File: src/rtl/rr_index_arbiter.sv
// Round-robin arbiter over 16 request lines; issues the winner as a 4-bit index
// with an offer/accept handshake and held grant. Optional watchdog: ARB_TIMEOUT_EN.
module rr_index_arbiter #(
  parameter int TIMEOUT = 15
) (
  input  logic        clk,
  input  logic        rst,
  input  logic [15:0] req,
  input  logic        gnt_ready,
  input  logic        done,
  output logic        gnt_valid,
  output logic [3:0]  gnt_idx,
  output logic        gnt_active,
  output logic        tout
);

  typedef enum logic [1:0] {IDLE, ISSUE, HOLD} state_t;

  state_t      state_reg, state_next;
  logic [3:0]  ptr_reg, ptr_next;
  logic [3:0]  idx_reg, idx_next;
  logic        tout_reg, tout_next;
  logic        timeout_hit;

  // Requests at or above the pointer win first; otherwise wrap to the lowest set bit.
  logic [15:0] upper_req;
  genvar gi;
  generate
    for (gi = 0; gi < 16; gi++) begin : g_upper
      assign upper_req[gi] = req[gi] & (4'(gi) >= ptr_reg);
    end
  endgenerate

  logic [3:0] upper_idx, any_idx, sel_idx;
  logic       upper_hit;

  always_comb begin
    upper_idx = 4'd0;
    upper_hit = 1'b0;
    any_idx   = 4'd0;
    // Descending scan so the lowest matching index is the one left standing.
    for (int i = 15; i >= 0; i--) begin
      if (upper_req[i]) begin
        upper_idx = 4'(i);
        upper_hit = 1'b1;
      end
      if (req[i]) begin
        any_idx = 4'(i);
      end
    end
    sel_idx = upper_hit ? upper_idx : any_idx;
  end

`ifdef ARB_TIMEOUT_EN
  logic [7:0] wd_reg, wd_next;

  always_comb begin
    wd_next     = (state_reg == HOLD) ? wd_reg + 8'd1 : 8'd0;
    timeout_hit = (state_reg == HOLD) && !done && (wd_reg + 8'd1 == 8'(TIMEOUT));
  end

  always_ff @(posedge clk or posedge rst) begin
    if (rst) begin
      wd_reg <= 8'd0;
    end else begin
      wd_reg <= wd_next;
    end
  end
`else
  assign timeout_hit = 1'b0;
`endif

  always_comb begin
    state_next = state_reg;
    ptr_next   = ptr_reg;
    idx_next   = idx_reg;
    tout_next  = 1'b0;
    case (state_reg)
      IDLE: begin
        if (|req) begin
          idx_next   = sel_idx;
          state_next = ISSUE;
        end
      end
      ISSUE: begin
        if (gnt_ready) begin
          state_next = HOLD;
        end
      end
      HOLD: begin
        // done outranks the watchdog, so tout only fires on a forced release.
        if (done || timeout_hit) begin
          state_next = IDLE;
          ptr_next   = idx_reg + 4'd1;
          tout_next  = timeout_hit;
        end
      end
      default: begin
        state_next = IDLE;
      end
    endcase
  end

  always_ff @(posedge clk or posedge rst) begin
    if (rst) begin
      state_reg <= IDLE;
      ptr_reg   <= 4'd0;
      idx_reg   <= 4'd0;
      tout_reg  <= 1'b0;
    end else begin
      state_reg <= state_next;
      ptr_reg   <= ptr_next;
      idx_reg   <= idx_next;
      tout_reg  <= tout_next;
    end
  end

  assign gnt_valid  = (state_reg == ISSUE);
  assign gnt_active = (state_reg == HOLD);
  assign gnt_idx    = idx_reg;
  assign tout       = tout_reg;

endmodule

File: config.mk
export PLATFORM = ihp-sg13g2
export DESIGN_NAME = rr_index_arbiter
export DESIGN_NICKNAME = d
export VERILOG_FILES = /design/src/rtl/rr_index_arbiter.sv
export SDC_FILE = /design/constraint.sdc
export NUM_CORES = 1
export LEC_CHECK = 0
export ABC_AREA = 0
export BUFFER_PORTS_ARGS = -buffer_cell sg13g2_buf_4
export CORE_AREA = 25 25 89 92
export CTS_CLUSTER_SIZE = 6
export DETAILED_ROUTE_END_ITERATION = 8
export DIE_AREA = 0 0 114 117
export PLACE_DENSITY = 0.78
export SYNTH_ARGS = -nofsm -noshare
export SYNTH_HDL_FRONTEND = slang
export SYNTH_SLANG_ARGS = --single-unit
export TNS_END_PERCENT = 100
File: constraint.sdc
create_clock -name clk -period 2.1 [get_ports clk]
set_input_delay 0.42 -clock clk [delete_from_list [all_inputs] [get_ports clk]]
set_output_delay 0.42 -clock clk [all_outputs]
set_load 0.01 [all_outputs]
==> run summary, run 1 <==
The flow ran to the end, and the final reports show no timing, DRC or antenna violations. The max capacitance violation total came out at 0. The die is 117 µm tall.

During placement, the flow inserted port buffers numbering 25. The hold-critical path endpoint is ptr_reg[0]. The number of well taps came out at 0. In this run the cell area of the synthesized design comes to 0.00198 mm². The final antenna diode count is 0. The slowest stage of the critical path is the sg13g2_dfrbpq_1 cell. The largest voltage drop on the vdd net is 3.79 mV. The register-to-register setup slack came out at 0.71 ns. The setup TNS is 0 ns. The proportion of layout cells with a drive suffix above 1 is 0.149. The deepest level of the CTS H-tree came out at 1.

The maximum count of clock buffers along a single path is 2. The number of antenna violations at the first check in global routing is 0. Of the total synthesized cell area, the portion taken by AND, OR, NAND and NOR gates is 0.353. Summing over every cut layer, the via total after detailed routing is 1,258.

For this run, the slowest stage of the critical path takes 0.25 ns. The share of the synthesized area in compound gates (AO/OA/AOI/OAI) came out at 0.283. The average detailed-routed wire length per instance came out at 24.5 µm. For this run, the leading register cell type out of synthesis is sg13g2_dfrbpq_1. The count of final max-slew check failures is 0. The cell count after synthesis is 165. In the routed layout, each cell is associated on average with a via count of 6.48.

The largest total area in the synthesized netlist belongs to sg13g2_dfrbpq_1. The number of nets handed over by synthesis was 185. TritonCTS built the clock tree. The critical path arrival is 1.41 ns. The final number of hold-violating endpoints came out at 0. The clock reaches the later pin of the worst-skew pair after 0.15 ns. The worst setup path is captured at a register. After the last flow step, the layout net total stands at 216. The maximum operating frequency is 721 MHz.

The number of routed nets with antenna violations is 0. The required time of the critical path came out at 2.12 ns. The final non-filler cell total came out at 194. Measured on the finished design, the core utilization comes to 0.567.

The startpoint identified for the worst hold timing path is ptr_reg[0]. At the pin with the least slew margin, the transition time is 0.331 ns. Yosys attributes the largest share of cell area to sg13g2_dfrbpq_1 (25%), sg13g2_o21ai_1 (8.3%), sg13g2_a21oi_1 (7.8%). The flip-flop and latch count after synthesis came out at 10. The total I/O pin count is 27. The starting DRC count in detailed routing came out at 167.

The worst setup skew after layout came out at 0.0000685 ns. The total instance count after detailed placement came out at 191. Setup slack closes at 0.713 ns. The count of cell types in the netlist came out at 29. After clock tree synthesis, the setup repair step added 0 buffers. The portion of the clock cycle consumed by the worst path in the final layout came out at 0.661. The combinational family with the most area after synthesis is simple AND/OR/NAND/NOR gates. The leakage power came out at 119 nW. The hold-critical path depth is 2. The critical path is of the register to register type.

The share of the Yosys chip area taken by registers is 0.248. The floorplan row count came out at 17. The most common cell in the synthesized netlist is sg13g2_o21ai_1. The average instance in the mapped netlist occupies 12.0 µm². The headroom to the max-slew limit is 0.868. The die outline area is 0.0133 mm². In this run the standard cell core region covers 0.00407 mm². Of the post-synthesis cell area, the part taken by muxes is 0.

The die width is 114 µm. The number of design rule violations left after detail routing came out at 0. The post-cts resize count is 0. The worst path in the final design needs a cycle of 1.39 ns, including I/O delays and setup. Traced cell by cell, the critical path runs through buf_1 > nand4_1 > a21o_1 > nor2_2 > nand3_1 > or4_1 > a22oi_1. Together, buffers and inverters on the worst path number 1. The layout-stage area growth over the synthesis result is 16.8%. Buffers inserted to repair hold after CTS numbered 0. The total power after layout is 1.14 mW. The number of global-route vias before repair is 1,229. Entering global routing, the biggest net connects 9 pins. The fraction of synthesized cell area taken by the top area cell type is 0.248. The post-place setup slack came out at 0.616 ns. The estimated wirelength of the detail-placed design came out at 4.02 mm. In this run the critical register-to-register path is launched from ptr_reg[3].

The length of the first detailed-routing pass in iterations came out at 4. The total detailed-routing wirelength is 4.75 mm. The clock slew at the register clock pins of the worst setup and hold paths came out at 0.05 ns.

The count of warnings emitted by yosys came out at 1. The class of the tightest hold or removal check is register to register. Fill cells in the final layout number 258. Clock tree synthesis inserted a total of 3 buffers. The final estimated routing congestion in global placement is 0.510. The endpoint identified for the worst register-to-register timing path is gnt_idx[0]. The max-fanout violation count came out at 0.

The wire length of the first global-routing pass came out at 7.68 mm. Counting instances in the post-synthesis netlist gives the leading cell types as sg13g2_o21ai_1 (18), sg13g2_a21oi_1 (17), sg13g2_nand2_1 (14). The total overflow left after global routing is 0. The initial utilization of the core area, before any placement, comes to 0.485. The number of logic stages on the critical path including buffering came out at 7. The tree is rooted in a sg13g2_buf_2. The xor and xnor fraction of the mapped netlist area came out at 0.0220. The overall fraction of global-route tracks in use is 0.0516. The maximum fanout encountered on the critical timing path came out at 8. Power spread over the standard cell area amounts to 492 mW/mm². The total of endpoints with negative setup slack in the final report is 0. The cell depth of the worst flop-to-flop path is 7. Setup repair after global routing left no endpoint under its margin. The element type at the critical path start is a register. The tree built by TritonCTS fans out to 10 sinks. Among cell families on the critical path, the largest total delay comes from simple AND/OR/NAND/NOR gates.
power breakdown:
part / switching (mW) / total (mW) / internal (mW)
Combinational: 0.333 / 0.623 / 0.290
Sequential: 0.0682 / 0.450 / 0.382
Clock: 0.0346 / 0.0630 / 0.0283
kinds of logic (layout without fill, tap and decap cells):
kind of cell,count (synthesis),after routing
and+or+nand+nor,78,78
other,1,1
AOI/OAI and AO/OA,54,54
xor gates and xnor gates,3,3
DFF,10,10
buffers and inverters,19,48
placed cells by master, fill, tap and decap left out, types with 2 or more instances in the layout:
master / count
sg13g2_o21ai_1: 18
sg13g2_inv_1: 13
sg13g2_and2_1: 2
sg13g2_or2_1: 4
sg13g2_nand2b_1: 11
sg13g2_buf_2: 3
sg13g2_a21oi_1: 17
sg13g2_a21o_1: 9
sg13g2_or4_1: 3
sg13g2_a221oi_1: 5
sg13g2_a22oi_1: 5
sg13g2_nand3_1: 3
sg13g2_buf_4: 25
sg13g2_dfrbpq_1: 10
sg13g2_nand2_1: 14
sg13g2_nor4_1: 3
sg13g2_nor3_1: 9
sg13g2_nor2b_1: 11
sg13g2_nand3b_1: 2
sg13g2_xnor2_1: 2
sg13g2_nor2_1: 13
sg13g2_buf_1: 7
worst max-delay path by stage:
| stage | slack (ns) | start | end |
|---|---|---|---|
| 2_1_floorplan | 0.84 | req[4] | gnt_idx[1] |
| 3_3_place_gp | 0.63 | req[4] | gnt_idx[1] |
| 3_5_place_dp | 0.62 | req[4] | gnt_idx[1] |
| 4_1_cts | 0.73 | ptr_reg[3] | gnt_idx[0] |
| 5_1_grt | 0.57 | ptr_reg[3] | gnt_idx[0] |
| 6_report | 0.71 | ptr_reg[3] | gnt_idx[0] |
worst register-to-register path: stages, from the launching register on:
cell and delay (ns):
sg13g2_dfrbpq_1 0.25, sg13g2_buf_1 0.19, sg13g2_nand4_1 0.17, sg13g2_a21o_1 0.18, sg13g2_nor2_2 0.08, sg13g2_nand3_1 0.09
sg13g2_or4_1 0.21, sg13g2_a22oi_1 0.08
per-stage QoR:
stage	hold WS (ns)	area [µm²]
2_1_floorplan	0.316	1980
3_3_place_gp	0.313	2280
3_5_place_dp	0.318	2280
4_1_cts	0.333	2310
5_1_grt	0.365	2310
6_report	0.340	2310
area by class of cell:
type	instances	area (µm²)	share of cell area
inverter	13	70.8	0.0307
multi-input combinational	135	1300	0.563
timing repair buffer	32	414	0.179
tie	1	7.26	0.00314
clock buffer	3	27.2	0.0118
sequential	10	490	0.212
layer usage:
metal	share of wire	routed length (µm)	global-route usage
Metal2	0.49	2350	0.131
Metal4	0.047	223	0
Metal3	0.46	2180	0.0800
Metal5	0	0	0
No activity file was read; power rests on OpenSTA's default activity.
==> inputs of run 2 (changes only) <==
Settings changed: PLACE_DENSITY 0.78 to 0.81.
Clock period 2.1 ns to 1.25 ns, I/O delays scaled along.
==> run 2 against run 1 <==
Compared with the run above: critical path depth rose by 2; first-iteration DRC count up 32%; die area did not move; clock power increased by 73%; global-route usage increased by 0.46 points; sequential share of layout area shrank 2.0 points; critical path type unchanged; non-clock buffer count grew 26; sequential power increased by 68%; final area increased by 11%.
==> run summary, run 2 (synthesized netlist as in run 1, its figures left out) <==
The portion of the clock cycle consumed by the worst path in the final layout came out at 0.961. Once detailed placement completed, the half-perimeter wirelength came to 4.38 mm. The critical path arrival is 1.24 ns. The class of the tightest hold or removal check is input pin to register. The required time of the critical path is 1.29 ns.

The shortest clock period the worst path allows after layout came out at 1.20 ns. The die extent in y came out at 117 µm. The clock root buffer is sg13g2_buf_2. The worst setup path is captured at a register.

The length of the first detailed-routing pass in iterations is 4. The total via count after detailed routing is 1,406. The tool flagged a number of max-cap violations equal to 0. Setup repair after global routing could not meet its margin everywhere. The count of final max-slew check failures came to 0. The final number of hold-violating endpoints came out at 0. The starting DRC count in detailed routing came out at 220. After routing, the total negative slack on setup checks comes to 0 ns. Summing all flip-flop and latch instances after layout gives 494 µm². TritonCTS built the clock tree. The startpoint identified for the worst hold timing path is gnt_ready. The deepest level of the CTS H-tree came out at 1. The largest voltage drop on the vdd net is 13.8 mV. The wire length of the first global-routing pass came out at 8.58 mm. The run finished with clean final reports. The max-fanout violation count was 0. The count of buffers from port buffering came out at 25. For the pin with the worst max-slew slack, the measured transition is 0.213 ns.

The most critical setup path has its startpoint at ptr_reg[1]. The number of clock buffers inserted by TritonCTS came out at 3. The clock latency reported for the late side of the worst-skew pair is 0.16 ns.

The number of routed nets with antenna violations is 0. The total detailed-routing wirelength came out at 5.21 mm. In this run the critical register-to-register path is launched from ptr_reg[1]. The floorplan row count came out at 17. The leakage power is 110 nW. Routability-driven placement finished with a final weighted congestion of 0.513. Counting tap cells, the placed design contains a total of 216 instances. The proportion of layout cells with a drive suffix above 1 is 0.186. The number of hold buffers added after cts came out at 0. The clock net in this run drives a total of 10 sinks.

The total power after layout is 2.07 mW. Tap insertion was completed with 0 tapcells. For this design the ratio of total power to cell area is 804 mW/mm². The initial core utilization came out at 0.485. The number of design rule violations left after detail routing is 0.

The total of endpoints with negative setup slack in the final report came out at 0. The total I/O pin count is 27. For the final database, setup skew stands at 0.00233 ns.

The number of antenna violations at the first check in global routing is 0. The final antenna diode count is 0. The worst setup path is launched from a register. Leaving out fill and tap cells, the most frequent cell in the layout is sg13g2_buf_1.

The filler cell count in the final layout is 221. After detailed routing, the number of vias per cell comes to 6.39. The average detailed-routed wire length per instance came out at 23.7 µm. Global routing finished with a remaining overflow of 0.

The critical path class is register to register. The maximum operating frequency came out at 832 MHz. At the end of the flow, the number of nets in the layout was 242.

The clock passes through at most 2 buffers. In the global route stage, overall resource usage came out at 0.0561. Entering global routing, the biggest net connects 9 pins. The clock slew at the register clock pins of the worst setup and hold paths is 0.05 ns. The number of global-route vias before repair was 1,387. The worst pin sits at a relative slew slack of 0.915.

In the layout the commonest cells are sg13g2_buf_1 (28), sg13g2_buf_4 (25), sg13g2_o21ai_1 (18). The die is 114 µm wide. The final non-filler cell total is 220. The area of the core region is 0.00407 mm². The area of the multi-input gates came out at 0.00133 mm².

On the final layout, the worst hold slack is 0.273 ns. The maximum fanout encountered on the critical timing path is 8. The die outline area is 0.0133 mm².

The layout-stage area growth over the synthesis result is 30.2%.
## run 2: cell types whose count changed in the layout (fill, tap and decap cells not counted), moves of 2 or more
cell / delta
sg13g2_buf_1: +21
sg13g2_dfrbpq_1: -2
sg13g2_buf_2: +3
sg13g2_dfrbpq_2: +2
sg13g2_nor4_2: +2
sg13g2_buf_8: +2
sg13g2_nor4_1: -2
## run 2: repair_timing
action | 4_1_cts | 5_1_grt
gates resized for setup | 1 | 8
setup endpoints to repair | 1 | 4
pin swaps | 0 | 2
setup buffers | 0 | 1
## run 2: final timing paths
kind                            slack [ns]  depth (start not counted)      endpoint
worst max-delay path                  0.05                          9    gnt_idx[0]
worst min-delay path                  0.27                          2  state_reg[1]
worst max register to register        0.05                          9    gnt_idx[0]
worst min register to register        0.34                          2    gnt_idx[2]
max in group asynchronous             0.62                          3    ptr_reg[3]
min in group asynchronous             0.40                          2  state_reg[0]
## run 2: cell type report
type / count / share of cell area
sequential: 10 / 0.192
timing repair buffer: 58 / 0.249
inverter: 13 / 0.0275
clock buffer: 3 / 0.0106
tie: 1 / 0.00282
multi-input combinational: 135 / 0.518
## run 2: worst max-delay path, stage by stage, from the launching register on
cell and delay [ns]:
sg13g2_dfrbpq_2 0.21, sg13g2_buf_8 0.08, sg13g2_buf_2 0.11, sg13g2_buf_1 0.08, sg13g2_nor2_1 0.08, sg13g2_a21oi_1 0.10, sg13g2_a21oi_2 0.08, sg13g2_a221oi_1 0.09
sg13g2_a221oi_1 0.17, sg13g2_a22oi_1 0.09
## run 2: where the power goes
| group | internal [mW] | switching (mW) |
|---|---|---|
| Clock | 0.0476 | 0.0610 |
| Combinational | 0.596 | 0.606 |
| Sequential | 0.646 | 0.112 |
## run 2: layer usage
metal | wire length (µm) | global-route usage | part of all wire
Metal4 | 368 | 0.00209 | 0.071
Metal2 | 2500 | 0.137 | 0.48
Metal3 | 2340 | 0.0900 | 0.45
Metal5 | 0 | 0 | 0
## run 2: through the flow
| step | setup WS, ns | util | instance area [µm²] |
|---|---|---|---|
| after floorplan | 0.162 | - | 1980 |
| after global placement | -0.0368 | 0.611 | 2490 |
| after detailed placement | -0.0840 | 0.613 | 2500 |
| after CTS | 0.0302 | 0.620 | 2530 |
| after global routing | -0.0204 | 0.632 | 2570 |
| final | 0.0483 | 0.632 | 2570 |
==> inputs of run 3 (changes only) <==
Settings changed: CORE_AREA 25 25 89 92 to 25 25 97 100, DIE_AREA 0 0 114 117 to 0 0 122 125, PLACE_DENSITY 0.81 to 0.67.
==> run 3 against run 2 <==
Compared with the run above: clock power up 38%; total power down 0.63%; via count up 0.71%; final area down 0.99%; fmax up 0.25%; largest cell class unchanged; routed wire length down 2.0%; flip-flop and latch count unchanged; highest routed layer unchanged; sequential share of layout area up 0.19 points; critical path type unchanged; clock skew down 0.00091 ns; non-clock buffer count unchanged; register-to-register slack about the same; final cell count unchanged; largest power group unchanged.
==> run summary, run 3 (synthesized netlist as in run 1, its figures left out) <==
The run finished with clean final reports. The via-per-instance ratio is 6.44. The clock sink count is 10. The cell depth of the worst flop-to-flop path is 7. The leakage power came out at 174 nW. Setup repair after global routing could not meet its margin everywhere. The max capacitance violation total came out at 0. In this run the horizontal extent of the chip is 122 µm. The post-route cell area is 0.00255 mm². The total I/O pin count came out at 27. The placed cell area came out at 0.00248 mm². In this run the register-to-register setup slack is 0.05 ns.

The total of endpoints with negative setup slack in the final report is 0. In this run the power density over the cells is 807 mW/mm². The critical path is of the register to register type. The number of hold buffers added after CTS was 0. The final estimated routing congestion in global placement came out at 0.492. The most common cell after layout, fill and taps aside is sg13g2_buf_4. For hold timing, the worst endpoint is state_reg[1].

The proportion of layout cells with a drive suffix above 1 is 0.173. The maximum number of pins on one net before global-route repair is 9. The estimated wirelength of the detail-placed design is 4.38 mm.

Power comes to 2.06 mW. The maximum count of clock buffers along a single path is 2. Counting the fill cells in the layout gives 322. The startpoint identified for the worst hold timing path is gnt_ready. The worst setup skew after layout is 0.00142 ns.

In the layout the commonest cells are sg13g2_buf_4 (29), sg13g2_buf_1 (28), sg13g2_o21ai_1 (18). For this run, the number of standard cells in the final layout without fillers is 220. The worst register-to-register path ends at gnt_idx[0].

TritonCTS built the clock tree. The floorplan row count came out at 19. The slew at the pin with the worst max-slew slack came out at 0.214 ns. The max-fanout violation count came out at 0. The core region is 0.00514 mm². The required time of the critical path came out at 1.28 ns. The count of buffers added on input and output ports is 25. The clock root buffer is sg13g2_buf_4. The die outline area is 0.0153 mm².

The count of nets left with antenna violations once routing finished came out at 0. The number of nets in the layout is 242. Clock-pin slew was measured on the worst setup and hold paths at 0.04 ns. Across all layers, the routed design uses 1,416 vias. The number of well taps is 0. The worst setup path is launched from a register. The portion of the clock cycle consumed by the worst path in the final layout is 0.959. The startpoint identified for the worst register-to-register timing path is ptr_reg[1]. STA puts the critical path data arrival time at 1.23 ns. The length of the first detailed-routing pass in iterations came out at 4. The end-of-flow core utilization is 0.496. The number of global-route vias before repair is 1,359.

The worst pin sits at a relative slew slack of 0.914. The largest voltage drop on the vdd net is 17.0 mV. CTS built an H-tree with a depth of 1. The post-CTS setup buffer count came out at 0. The wire length of the first global-routing pass is 7.93 mm. At the placement stage, the worst setup path has a slack of -0.0482 ns.

Setup slack closes at 0.0513 ns. The number of antenna violations at the first check in global routing is 0. The starting DRC count in detailed routing came out at 110.

The average detailed-routed wire length per instance came out at 23.2 µm. The total grt overflow came out at 0. The number of design rule violations left after detail routing is 0. The worst setup path is captured at a register.

The count of final max-slew check failures is 0. The final number of hold-violating endpoints is 0. 0 antenna diodes ended up in the layout. The floorplan step set the die height to 125 µm. The clock latency reported for the late side of the worst-skew pair came out at 0.16 ns. From synthesis to final layout, the design area changed by 28.9%. The shortest clock period the worst path allows after layout is 1.20 ns. The total detailed-routing wirelength came out at 5.10 mm. The path class of the tightest hold or removal check is input pin to register. The maximum operating frequency came out at 834 MHz. The initial core utilization came out at 0.385. The maximum fanout encountered on the critical timing path is 7. The hold-critical path depth is 2. The total instance count after detailed placement is 217. The overall fraction of global-route tracks in use is 0.0455.

The number of clock buffers inserted by TritonCTS came out at 3.
-- run 3: cell types whose count changed in the layout (fill, tap and decap cells not counted) --
cell            delta
sg13g2_nor2b_2     -1
sg13g2_buf_8       -2
sg13g2_nor4_2      -1
sg13g2_nand2_2     -1
sg13g2_nor4_1      +1
sg13g2_buf_2       -2
sg13g2_nor2b_1     +1
sg13g2_buf_4       +4
sg13g2_nand2_1     +1
-- run 3: metrics by stage --
step,hold WS [ns],setup TNS (ns)
2_1_floorplan,0.316,0
3_3_place_gp,0.342,-0.0114
3_5_place_dp,0.337,-0.0998
4_1_cts,0.272,0
5_1_grt,0.274,-0.0250
6_report,0.277,0
-- run 3: area by class of cell --
| cell class | instances | area (µm²) | area share |
|---|---|---|---|
| clock buffers | 3 | 43.5 | 0.0171 |
| tie cells | 1 | 7.26 | 0.00285 |
| multi-input cells | 135 | 1320 | 0.516 |
| inverters | 13 | 70.8 | 0.0278 |
| repair buffers | 58 | 617 | 0.242 |
| flip-flops and latches | 10 | 494 | 0.194 |
-- run 3: worst max path at each step --
stage | startpoint | endpoint | slack (ns) | cells after the start
after floorplan | ptr_reg[2] | gnt_idx[0] | 0.16 | 7
after global placement | req[0] | gnt_idx[1] | -0.01 | 8
after detailed placement | req[4] | gnt_idx[1] | -0.05 | 8
after CTS | ptr_reg[1] | gnt_idx[0] | 0.002 | 7
after global routing | ptr_reg[1] | gnt_idx[0] | -0.03 | 7
final | ptr_reg[1] | gnt_idx[0] | 0.05 | 7
-- run 3: report_power, final --
part           switching (mW)  internal [mW]  total [mW]
sequential              0.118          0.648       0.766
combinational           0.587          0.553        1.14
clock                  0.0616         0.0878       0.150
total                   0.766           1.29        2.06
-- run 3: repair_timing --
action / CTS / global route
setup endpoints to repair: 1 / 3
cloned: 0 / 0
pin swaps: 1 / 2
resized for setup: 1 / 4
-- run 3: routing by layer --
layer / wire (µm) / GRT usage / vias up
Metal2: 2370 / 0.108 / 652
Metal3: 2340 / 0.0738 / 65
Metal5: 0 / 0 / -
Metal4: 394 / 0.00393 / 0
Metal1: - / - / 699
-- run 3: worst max-delay path: stages (launching register included) --
cell,delay [ns]
sg13g2_dfrbpq_2,0.22
sg13g2_buf_1,0.15
sg13g2_nand2_1,0.11
sg13g2_o21ai_1,0.10
sg13g2_a22oi_1,0.07
sg13g2_a21o_1,0.13
sg13g2_a221oi_1,0.20
sg13g2_a22oi_1,0.09
